[src/rtl/fft8_pkg.sv]
// Shared constants, sample type and lane-packing helper for the 8-point FFT datapath.
package fft8_pkg;

  localparam int FFT_N      = 8;
  localparam int FFT_DATA_W = 32;
  localparam int FFT_IDX_W  = 3;

  typedef struct packed {
    logic signed [FFT_DATA_W-1:0] re;
    logic signed [FFT_DATA_W-1:0] im;
  } cplx_t;

  // Bit offset of lane k inside a flat N*W lane bus; the output deserializer uses the same layout.
  function automatic int lane_off(input int k, input int w);
    return k * w;
  endfunction

endpackage

[src/rtl/fft8_frame_bank.sv]
// One bank of N_PTS complex registers: indexed single-word write, all lanes read in parallel.
module fft8_frame_bank
  import fft8_pkg::*;
#(
  parameter int DATA_W = FFT_DATA_W,
  parameter int N_PTS  = FFT_N
) (
  input  logic                       clk,
  input  logic                       rst_n,
  input  logic                       wr_en,
  input  logic [FFT_IDX_W-1:0]       wr_idx,
  input  logic signed [DATA_W-1:0]   wr_real,
  input  logic signed [DATA_W-1:0]   wr_imag,
  output logic [N_PTS*DATA_W-1:0]    rd_real,
  output logic [N_PTS*DATA_W-1:0]    rd_imag
);

  logic signed [DATA_W-1:0] re_q [N_PTS];
  logic signed [DATA_W-1:0] im_q [N_PTS];

  always_ff @(posedge clk or negedge rst_n) begin
    if (!rst_n) begin
      for (int k = 0; k < N_PTS; k++) begin
        re_q[k] <= '0;
        im_q[k] <= '0;
      end
    end else if (wr_en) begin
      re_q[wr_idx] <= wr_real;
      im_q[wr_idx] <= wr_imag;
    end
  end

  always_comb begin
    rd_real = '0;
    rd_imag = '0;
    for (int k = 0; k < N_PTS; k++) begin
      rd_real[lane_off(k, DATA_W) +: DATA_W] = re_q[k];
      rd_imag[lane_off(k, DATA_W) +: DATA_W] = im_q[k];
    end
  end

endmodule

[src/rtl/fft8_input_framer.sv]
// Ping-pong framer: collects 8 streamed complex samples per bank and presents full banks
// as parallel FFT lanes under a frame valid/ready handshake.
module fft8_input_framer
  import fft8_pkg::*;
#(
  parameter int DATA_W = FFT_DATA_W,
  parameter int N_PTS  = FFT_N,
  parameter int CNT_W  = 16
) (
  input  logic                       clk,
  input  logic                       rst_n,
  input  logic                       flush,
  input  logic                       s_valid,
  output logic                       s_ready,
  input  logic signed [DATA_W-1:0]   s_real,
  input  logic signed [DATA_W-1:0]   s_imag,
  output logic                       frame_valid,
  input  logic                       frame_ready,
  output logic [N_PTS*DATA_W-1:0]    frame_real,
  output logic [N_PTS*DATA_W-1:0]    frame_imag,
  output logic [FFT_IDX_W-1:0]       wr_idx,
  output logic [CNT_W-1:0]           frame_cnt
);

  localparam logic [FFT_IDX_W-1:0] LAST_IDX = FFT_IDX_W'(N_PTS - 1);

  logic [1:0]              bank_full;
  logic [1:0]              bank_full_d;
  logic                    wr_bank;
  logic                    rd_bank;
  logic                    accept;
  logic                    frame_done;
  logic                    handoff;
  logic [1:0]              bank_we;
  logic [N_PTS*DATA_W-1:0] bank_real [2];
  logic [N_PTS*DATA_W-1:0] bank_imag [2];

  // Handshake outputs depend on registers only, never on s_valid or frame_ready.
  assign s_ready     = !bank_full[wr_bank];
  assign frame_valid = bank_full[rd_bank];

  // flush takes priority over a coincident sample, which is dropped.
  assign accept     = s_valid && s_ready && !flush;
  assign frame_done = accept && (wr_idx == LAST_IDX);
  assign handoff    = frame_valid && frame_ready;

  assign bank_we[0] = accept && (wr_bank == 1'b0);
  assign bank_we[1] = accept && (wr_bank == 1'b1);

  for (genvar b = 0; b < 2; b++) begin : g_bank
    fft8_frame_bank #(
      .DATA_W (DATA_W),
      .N_PTS  (N_PTS)
    ) u_bank (
      .clk     (clk),
      .rst_n   (rst_n),
      .wr_en   (bank_we[b]),
      .wr_idx  (wr_idx),
      .wr_real (s_real),
      .wr_imag (s_imag),
      .rd_real (bank_real[b]),
      .rd_imag (bank_imag[b])
    );
  end

  assign frame_real = bank_real[rd_bank];
  assign frame_imag = bank_imag[rd_bank];

  // A completing write always targets the empty bank and a handoff the full one, so both
  // updates can be merged into the same edge without conflict.
  always_comb begin
    bank_full_d = bank_full;
    if (handoff)    bank_full_d[rd_bank] = 1'b0;
    if (frame_done) bank_full_d[wr_bank] = 1'b1;
  end

  always_ff @(posedge clk or negedge rst_n) begin
    if (!rst_n) begin
      bank_full <= 2'b00;
      wr_bank   <= 1'b0;
      rd_bank   <= 1'b0;
      wr_idx    <= '0;
      frame_cnt <= '0;
    end else begin
      bank_full <= bank_full_d;
      if (frame_done) wr_bank <= ~wr_bank;
      if (handoff) begin
        rd_bank   <= ~rd_bank;
        frame_cnt <= frame_cnt + 1'b1;
      end
      if (flush)           wr_idx <= '0;
      else if (frame_done) wr_idx <= '0;
      else if (accept)     wr_idx <= wr_idx + 1'b1;
    end
  end

endmodule

[config.mk]
export PLATFORM = asap7
export DESIGN_NAME = fft8_input_framer
export DESIGN_NICKNAME = d
export VERILOG_FILES = /design/src/rtl/fft8_pkg.sv /design/src/rtl/fft8_frame_bank.sv /design/src/rtl/fft8_input_framer.sv
export SDC_FILE = /design/constraint.sdc
export NUM_CORES = 1
export LEC_CHECK = 0
export BUFFER_PORTS_ARGS = -buffer_cell BUFx2_ASAP7_75t_R
export CAP_MARGIN = 5
export CORE_UTILIZATION = 30
export CORNER = TC
export CTS_BUF_LIST = BUFx8_ASAP7_75t_R
export CTS_CLUSTER_DIAMETER = 8
export DETAILED_ROUTE_END_ITERATION = 12
export GPL_ROUTABILITY_DRIVEN = 0
export GPL_TIMING_DRIVEN = 0
export HOLD_SLACK_MARGIN = 10.0
export PLACE_DENSITY = 0.58
export SETUP_SLACK_MARGIN = 50.0
export SLEW_MARGIN = 20
export SYNTH_ARGS = -nofsm -noshare
export SYNTH_HDL_FRONTEND = slang
export SYNTH_HIERARCHICAL = 1
export SYNTH_MINIMUM_KEEP_SIZE = 0
export SYNTH_SLANG_ARGS = --single-unit
[constraint.sdc]
# times in ps, capacitances in fF
create_clock -name clk -period 510 [get_ports clk]
set_input_delay 76.5 -clock clk [delete_from_list [all_inputs] [get_ports clk]]
set_output_delay 76.5 -clock clk [all_outputs]
set_load 2 [all_outputs]
==> run_results.csv, run 1 <==
group,metric,value,unit
outcome,outcome,"complete, no violations",
sta,slew-limit-headroom,0.333,
drt,highest_layer,"M6",
drt,drt_iter0_markers,1737,
clock_tree,clock_latency,113,ps
final_layout,final_util,0.367,
power,share_comb_of_total_power,0.413,
setup_path,cp.required,434,ps
global_routing,grt_pass1_vias,55800,
final_layout,fin_cells,8366,
drt,vias_per_cell,7.83,
floorplan,dieWidth,53.2,µm
drt,finalWirelength,30.0,mm
power,power,7.56,mW
drt,wl_m4,3.91,mm
floorplan,die-area,2830,µm²
sta,fin_crit_sh,0.904,
synth,yosysWarnings,34,
drt,wl_m2,10.8,mm
sta,finalSetupTns,0,ps
synth,yosysSeqAreaShare,0.504,
synth,synth_area_leaders,"DFFASRHQNx1 50%, AO21x1 16%, AND4x1 6.7%, INVx1 5.8%, AND2x2 5.8%",
drt,ant_nets,0,
synth,syn_area,788,µm²
synth,syn_area_per_cell,0.135,µm²
global_routing,grt.total_usage,0.121,
synth,ys_ff_latch,1047,
final_layout,n_fill_cell,12900,
sta,fin_crit,461,ps
global_routing,grt_max_degree,82,
drt,wl_m3,14.3,mm
synth,syn_inst,5825,
clock_tree,cts_made_buffers,144,
clock_tree,clock_sinks,1047,
sta,finalSetupViolations,0,
drt,vias,65500,
final_layout,drive_above_1_share,0.276,
drt,drt_pass1_iterations,6,
sta,rsz0062_at_grt,"yes",
sta,worst_hold_slack,27.6,ps
setup_path,cp.arrival,384,ps
worst_hold_path,min_path_type,"input port to register",
floorplan,dieHeight,53.2,µm
job,maxCapViolations,0,
global_routing,grt-ovfl-total,0,
power,power_frac_seq,0.293,
power,p_leak,826,nW
floorplan,start_util,0.301,
clock_tree,cts_tree,"done",
sta,fmax,2.17,GHz
setup_path,worst-path-max-fanout,10,
synth,ys_async_sr_fraction,1.00,
setup_path,worst_setup_path_start_kind,"register",
drt,wire_per_inst,3.59,µm
power,power.internal,4.75,mW
final_layout,nNetsFinal,7754,
sta,hold_viol,0,
clock_tree,cts-root-buf,"BUFx8",
setup_path,critPathCaptureType,"output port",
floorplan,ios,602,
place,place_ws,94.9,ps
synth,synth_top_area_cell,"DFFASRHQNx1",
place,port_buffers,601,
sta,fin_worst_skew,9.58,ps
synth,synth_top_flop_cell,"DFFASRHQNx1",
final_layout,design_area,959,µm²
power,clkPwrFrac,0.294,
clock_tree,cts_buffer_depth,3,
place,dp_cells,8053,
synth,netlist.area_leader.share,0.504,
floorplan,core,2610,µm²
final_layout,synthToLayoutAreaGrowth,21.8,%
power,sw_frac_of_total,0.371,
sta,fin_ws,49.1,ps
clock_tree,clkTransAtPathRegs,15,ps
power,power_density,7880,nW/µm²
global_routing,grt_pass1_wl,40.1,mm
sta,drv_slew,0,
floorplan,row_count,189,
final_layout,mostFrequentLayoutCell,"AO21x1",
final_layout,layout_common_cells,"1383 x AO21x1, 1086 x INVx1, 1047 x DFFASRHQNx1, 1047 x TIEHIx1, 777 x BUFx2",
setup_path,worstSetupPathType,"register to output port",
place,placed_cell_area,900,µm²
sta,tightest_slew,214,ps
power,switching_power,2.80,mW
power,ir_worst_vdd,2.86,mV
clock_tree,cts_htree_levels,4,
place,hpwl,21.0,mm
drt,drc_errors,0,
final_layout,antenna_cells,0,
synth,synthDistinctLibCells,33,
==> Yosys cell counts, types with 3 or more instances <==
cell type and n:
INVx1 1049, NAND2x1 4, BUFx3 129, XNOR2x2 11
DFFASRHQNx1 1047, AND4x1 514, TIEHIx1 3, BUFx6f 24
AND3x1 131, AO21x2 128, OR5x1 4, AND2x2 519
OR4x1 19, OR3x1 11, INVx3 6, BUFx12f 14
BUFx4f 28, BUFx2 361, AO21x1 1411, NOR2x1 129
XNOR2x1 4, AND5x1 256, OAI21x1 5
==> final cells by class <==
cell class,instances,area (µm²),area share
Inverter,1057,46.5,0.0485
Multi-Input combinational cell,3162,297,0.310
Timing Repair Buffer,670,60.4,0.0630
Clock buffer,179,31.3,0.0327
Sequential cell,1047,397,0.414
Buffer,556,59.0,0.0615
Tap cell,569,16.6,0.0173
Tie cell,1047,45.8,0.0478
Clock inverter,79,5.64,0.00588
==> path summary, 6_finish.rpt <==
kind / start / to / slack [ps] / cells after the start
worst min register to register: frame_cnt[15] / frame_cnt[15] / 67 / 2
worst max-delay path: rd_bank / frame_imag[131] / 49 / 8
min in group asynchronous: rst_n / g_bank[0].u_bank/rd_imag[245] / 42 / 5
max in group asynchronous: rst_n / g_bank[0].u_bank/rd_real[122] / 102 / 8
worst max register to register: wr_bank / g_bank[1].u_bank/rd_imag[162] / 130 / 8
worst min-delay path: s_real[0] / g_bank[1].u_bank/rd_real[224] / 28 / 2
==> power by group through the flow <==
stage | combinational, mW | sequential, mW | clock, mW
finish | 3.12 | 2.21 | 2.22
global route | 3.24 | 2.22 | 2.32
CTS | 2.82 | 2.21 | 2.23
detailed placement | 2.60 | 2.25 | 0
global placement | 2.58 | 2.30 | 0
floorplan | 1.68 | 2.24 | 0
==> layer usage <==
layer  GRT usage  vias up
M1             -    22200
M2         0.279    37100
M3         0.242     5488
M4        0.0455      739
M5        0.0288       10
M6             0        0
M7             0        -
==> critical path, cell delays in order, from the launching register on <==
cell	delay, ps
DFFASRHQNx1	60
BUFx3	25
INVx3	10
BUFx12f	19
BUFx12f	26
BUFx12f	25
BUFx6f	24
AO21x1	32
BUFx2	27
==> state kept, by name, summed over array words and instances, names as in the netlist <==
register / cells
wr_bank: 1
frame_cnt: 16
wr_idx: 3
bank_full: 2
g_bank.u_bank/rd_real: 512
g_bank.u_bank/rd_imag: 512
rd_bank: 1
==> cell families after synthesis <==
family,Yosys count,share of synthesized area
DFF,1047,0.504
buffers and inverters,1613,0.120
AOI/OAI and AO/OA,1549,0.175
other,3,0.000167
xor gates and xnor gates,15,0.00313
and+or+nand+nor,1598,0.198
==> timing repair <==
| item | in CTS | in global routing |
|---|---|---|
| hold endpoints to repair | 70 | 0 |
| endpoints found under the setup margin | 498 | 481 |
| hold buffers | 18 | 0 |
| setup buffers | 10 | 5 |
| pin swaps | 7 | 51 |
| gates cloned | 6 | 16 |
Note: power is estimated with default switching activity, not from simulation.
==> run 2, diff against run 1 <==
==> constraint.sdc (replaced) <==
# times in ps, capacitances in fF
create_clock -name clk -period 535 [get_ports clk]
set_input_delay 80.25 -clock clk [delete_from_list [all_inputs] [get_ports clk]]
set_output_delay 80.25 -clock clk [all_outputs]
set_load 2 [all_outputs]
==> run 2 against run 1 <==
Effect of this change:
- die area did not move
- clock skew about the same
- sequential share of layout area rose by 0.82 points
- final cell count is 0.50% lower
- count of clock-buffer cells in the layout is the same
- routed wire length is 1.7% lower
- setup slack better by 20 ps
- power shrank 10%
- register-to-register slack gained 22 ps
- critical endpoint is now frame_real[129]
==> run_results.csv, run 2 (same netlist as run 1, synthesis figures left out) <==
group,metric,value,unit
clock_tree,cts-root-buf,"BUFx8",
drt,vias_per_cell,7.85,
floorplan,dieHeight,53.2,µm
clock_tree,cts_made_buffers,144,
sta,hold_viol,0,
final_layout,antenna_cells,0,
final_layout,n_fill_cell,12900,
final_layout,seq_area,397,µm²
floorplan,row_count,189,
sta,drv_slew,0,
clock_tree,clock_latency,113,ps
floorplan,start_util,0.301,
power,share_comb_of_total_power,0.377,
setup_path,worstSetupPathType,"register to output port",
power,power.internal,4.22,mW
global_routing,grt_pass1_vias,55600,
worst_hold_path,min_path_type,"input port to asynchronous set/reset pin",
power,power_density,7210,nW/µm²
place,port_buffers,601,
setup_path,setup.reg_to_reg.worst_slack,152,ps
sta,worst_hold_slack,29.3,ps
sta,slew-limit-headroom,0.330,
clock_tree,cts_buffer_depth,3,
power,sw_frac_of_total,0.378,
final_layout,drive_above_1_share,0.269,
sta,tightest_slew,214,ps
floorplan,dieWidth,53.2,µm
final_layout,fin_cells,8324,
power,p_leak,783,nW
power,power,6.78,mW
sta,fin_worst_skew,9.59,ps
floorplan,die-area,2830,µm²
clock_tree,cts_htree_levels,4,
global_routing,grt-ovfl-total,0,
setup_path,critPathCaptureType,"output port",
outcome,outcome,"complete, no violations",
setup_path,cp.arrival,385,ps
place,dp_cells,8053,
setup_path,worst_setup_path_start_kind,"register",
sta,fin_crit_sh,0.870,
drt,drc_errors,0,
setup_path,path_cells,"BUFx6f, BUFx12f, BUFx4f, AND2x2, AO21x1, BUFx2",
drt,finalWirelength,29.5,mm
drt,drt_iter0_markers,1748,
clock_tree,clock_sinks,1047,
power,clkPwrFrac,0.312,
drt,vias,65300,
drt,ant_nets,0,
final_layout,synthToLayoutAreaGrowth,19.4,%
sta,finalSetupTns,0,ps
final_layout,nNetsFinal,7712,
sta,rsz0062_at_grt,"yes",
sta,fin_crit,466,ps
floorplan,ios,602,
job,maxCapViolations,0,
drt,wire_per_inst,3.55,µm
setup_path,worst-path-max-fanout,10,
power,ir_worst_vdd,2.87,mV
power,switching_power,2.57,mW
sta,fmax,2.15,GHz
drt,drt_pass1_iterations,7,
global_routing,grt.total_usage,0.120,
final_layout,multiInputGateArea,296,µm²
power,power_frac_seq,0.311,
global_routing,grt_pass1_wl,39.8,mm
setup_path,slowest_delay,74,ps
floorplan,core,2610,µm²
sta,finalSetupViolations,0,
setup_path,slowest_stage,"DFFASRHQNx1",
final_layout,mostFrequentLayoutCell,"AO21x1",
global_routing,grt_max_degree,82,
place,hpwl,21.0,mm
setup_path,cp.required,455,ps
final_layout,layout_common_cells,"1408 x AO21x1, 1086 x INVx1, 1047 x DFFASRHQNx1, 1047 x TIEHIx1, 903 x BUFx2",
clock_tree,clkTransAtPathRegs,15,ps
clock_tree,cts_tree,"done",
==> run 2: power by group through the flow <==
stage	Combinational [mW]	Clock, mW	Sequential (mW)
after CTS	2.54	2.13	2.11
after detailed placement	2.48	0	2.15
after global placement	2.46	0	2.19
final	2.56	2.12	2.11
after global routing	2.67	2.22	2.12
after floorplan	1.60	0	2.13
==> run 2: cell type report <==
| type | instances | area share |
|---|---|---|
| inverters | 1057 | 0.0494 |
| clock inverters | 79 | 0.00600 |
| flip-flops and latches | 1047 | 0.422 |
| well taps | 569 | 0.0176 |
| repair buffers | 628 | 0.0543 |
| tie cells | 1047 | 0.0487 |
| multi-input cells | 3162 | 0.315 |
| plain buffers | 556 | 0.0538 |
| clock buffers | 179 | 0.0333 |
==> run 2: stage by stage <==
| step | worst slack (ps) | util | cell area, µm² |
|---|---|---|---|
| after floorplan | 237 | - | 833 |
| after global placement | -1673 | 0.342 | 894 |
| after detailed placement | 116 | 0.344 | 900 |
| after CTS | 44.8 | 0.360 | 940 |
| after global routing | 42.9 | 0.360 | 940 |
| final | 69.4 | 0.360 | 940 |
==> run 2: path summary, 6_finish.rpt <==
kind | startpoint | cells after the start | end
worst max-delay path | rd_bank | 6 | frame_real[129]
worst min-delay path | rst_n | 4 | g_bank[0].u_bank/rd_imag[245]
worst max register to register | wr_idx[0] | 6 | g_bank[1].u_bank/rd_real[39]
worst min register to register | frame_cnt[15] | 2 | frame_cnt[15]
max in group asynchronous | rst_n | 7 | g_bank[0].u_bank/rd_real[122]
min in group clk | s_valid | 4 | wr_idx[1]
==> run 2: layer usage <==
metal	wire length [µm]	GRT usage	vias to the layer above
M3	14000	0.239	5476
M1	-	-	22100
M6	1	0	0
M4	3760	0.0445	714
M5	1030	0.0286	4
M7	0	0	-
M2	10700	0.278	37000
==> run 2: worst max-delay path, delay by kind of cell, from the launching register on <==
kind | cells | cell delay (ps)
buffers and inverters | 4 | 122
AO/OA/AOI/OAI | 1 | 31
flip-flops | 1 | 74
AND/OR/NAND/NOR | 1 | 26
==> run 2: timing repair <==
| action | in CTS | in global routing |
|---|---|---|
| hold buffers | 12 | 0 |
| setup buffers | 1 | 0 |
| setup endpoints to repair | 466 | 240 |
| pin swaps | 1 | 0 |
| endpoints found under the hold margin | 64 | 0 |
==> run 3, diff against run 2 <==
--- a/config.mk
+++ b/config.mk
@@ -7,6 +7,7 @@
 export LEC_CHECK = 0
 export BUFFER_PORTS_ARGS = -buffer_cell BUFx2_ASAP7_75t_R
 export CAP_MARGIN = 5
+export CORE_ASPECT_RATIO = 1.5
 export CORE_UTILIZATION = 30
 export CORNER = TC
 export CTS_BUF_LIST = BUFx8_ASAP7_75t_R
==> run 3 against run 2 <==
Effect of this change:
- die area rose by 0.15%
- routed wire length fell by 0.20%
- critical path type unchanged
- non-clock buffer count rose by 36
- flip-flop and latch count did not move
- final area rose by 0.50%
- register-to-register slack improved by 4 ps
- combinational power rose by 4%
- clock power fell by 5%
- count of clock-buffer cells in the layout fell by 8
- sequential share of layout area fell by 0.21 points
- critical path depth rose by 1
- hold slack got worse by 3.6 ps
==> run_results.csv, run 3 (same netlist as run 1, synthesis figures left out) <==
group,metric,value,unit
setup_path,cp.required,455,ps
sta,slew-limit-headroom,0.365,
clock_tree,cts_tree,"done",
power,power_frac_seq,0.311,
power,ir_worst_vdd,2.45,mV
setup_path,worst_setup_path_start_kind,"register",
floorplan,row_count,232,
drt,drc_errors,0,
power,sw_frac_of_total,0.376,
global_routing,grt.total_usage,0.119,
floorplan,start_util,0.301,
sta,fin_crit,481,ps
sta,hold_viol,0,
sta,finalSetupTns,0,ps
power,p_leak,793,nW
sta,fin_worst_skew,8.16,ps
floorplan,dieWidth,43.8,µm
global_routing,grt_use_m2,0.261,
drt,drt_pass1_iterations,4,
final_layout,antenna_cells,0,
global_routing,use_m3,0.254,
setup_path,worstSetupPathType,"register to output port",
final_layout,layout_common_cells,"1399 x AO21x1, 1080 x INVx1, 1047 x DFFASRHQNx1, 1047 x TIEHIx1, 920 x BUFx2",
drt,vias,64600,
place,port_buffers,601,
clock_tree,cts_htree_levels,4,
final_layout,nNetsFinal,7745,
clock_tree,clock_sinks,1047,
sta,fmax,2.08,GHz
clock_tree,clock_latency,122,ps
power,power.internal,4.23,mW
worst_hold_path,holdPathStages,2,
drt,drt_iter0_markers,1659,
outcome,outcome,"complete, no violations",
setup_path,r2r_cells,7,
clock_tree,clkTransAtPathRegs,15,ps
worst_hold_path,min_path_type,"input port to register",
sta,tightest_slew,203,ps
global_routing,grt_pass1_vias,56600,
drt,ant_nets,0,
setup_path,cp.arrival,401,ps
clock_tree,cts_buffer_depth,4,
power,clkPwrFrac,0.298,
global_routing,m4_usage,0.0391,
sta,drv_slew,0,
drt,vias_per_cell,7.74,
final_layout,synthToLayoutAreaGrowth,20.0,%
job,maxCapViolations,0,
power,switching_power,2.55,mW
floorplan,dieHeight,64.8,µm
clock_tree,cts_made_buffers,141,
drt,finalWirelength,29.5,mm
global_routing,grt-ovfl-total,0,
clock_tree,cts-root-buf,"BUFx8",
setup_path,worst-path-max-fanout,10,
sta,worst_hold_slack,25.6,ps
setup_path,critPathCaptureType,"output port",
sta,fin_crit_sh,0.899,
sta,rsz0062_at_grt,"yes",
sta,finalSetupViolations,0,
floorplan,ios,602,
floorplan,core,2620,µm²
final_layout,drive_above_1_share,0.272,
power,power_density,7170,nW/µm²
global_routing,grt_pass1_wl,39.7,mm
final_layout,mostFrequentLayoutCell,"AO21x1",
global_routing,gr-max-usage-layer,"M2",
floorplan,die-area,2840,µm²
place,hpwl,21.3,mm
drt,wire_per_inst,3.53,µm
power,share_comb_of_total_power,0.392,
global_routing,grt_max_degree,81,
[run 3: changes by cell type in the layout (fill, tap and decap cells not counted), moves of 6 or more]
cell,delta
BUFx8,-9
INVx1,-6
BUFx12f,+14
INVx2,-6
AO21x2,+9
AO21x1,-9
BUFx3,-10
BUFx2,+17
BUFx6f,+12
[run 3: metrics by stage]
step	utilization	setup slack (ps)	instances	power [mW]	instance area [µm²]
after floorplan	-	237	6869	3.74	833
after global placement	0.341	-1748	8051	4.64	894
after detailed placement	0.344	22.7	8067	4.63	901
after CTS	0.359	37.5	8326	6.71	940
after global routing	0.361	28.9	8340	7.02	945
final	0.361	53.9	8340	6.78	945
[run 3: cell type report]
cell class,instances,area (µm²)
Sequential cell,1047,397
Clock inverter,55,3.89
Timing Repair Buffer,664,56.6
Tap cell,581,16.9
Fill cell,13000,1670
Multi-Input combinational cell,3162,296
Tie cell,1047,45.8
Inverter,1057,46.5
Buffer,556,52.5
Clock buffer,171,29.9
[run 3: worst paths after layout]
path | from | endpoint | slack (ps)
min in group asynchronous | rst_n | g_bank[1].u_bank/rd_real[233] | 28
setup / recovery | rd_bank | frame_imag[25] | 54
setup reg to reg | wr_bank | g_bank[1].u_bank/rd_imag[59] | 156
hold / removal | s_real[4] | g_bank[1].u_bank/rd_real[228] | 26
hold reg to reg | wr_bank | bank_full[1] | 63
max in group asynchronous | rst_n | g_bank[1].u_bank/rd_imag[105] | 76
[run 3: what timing repair did]
item	4_1_cts	5_1_grt
hold buffers	30	3
pin swaps	0	14
resized for setup	103	79
setup endpoints to repair	461	672
setup buffers	2	5
hold endpoints to repair	200	39
cloned	1	7
[run 3: per-layer routing]
metal / vias to the layer above / wire, µm / share of wire
M7: - / 11 / 0.00037
M6: 2 / 3 / 0.00010
M5: 6 / 1080 / 0.037
M4: 812 / 3460 / 0.12
M3: 4885 / 14800 / 0.50
M2: 36700 / 10100 / 0.34
M1: 22100 / - / -
[run 3: critical path: stages (launching register included)]
cell and delay, ps:
DFFASRHQNx1 60, BUFx6f 26, BUFx10 27, BUFx4 42, BUFx3 33, AND2x2 25, AO21x1 29, BUFx2 27
[run 3: power by group through the flow]
stage | Sequential [mW] | Combinational (mW) | Clock, mW
floorplan | 2.13 | 1.60 | 0
global placement | 2.19 | 2.46 | 0
detailed placement | 2.15 | 2.48 | 0
CTS | 2.11 | 2.57 | 2.03
global route | 2.12 | 2.78 | 2.12
finish | 2.11 | 2.66 | 2.02
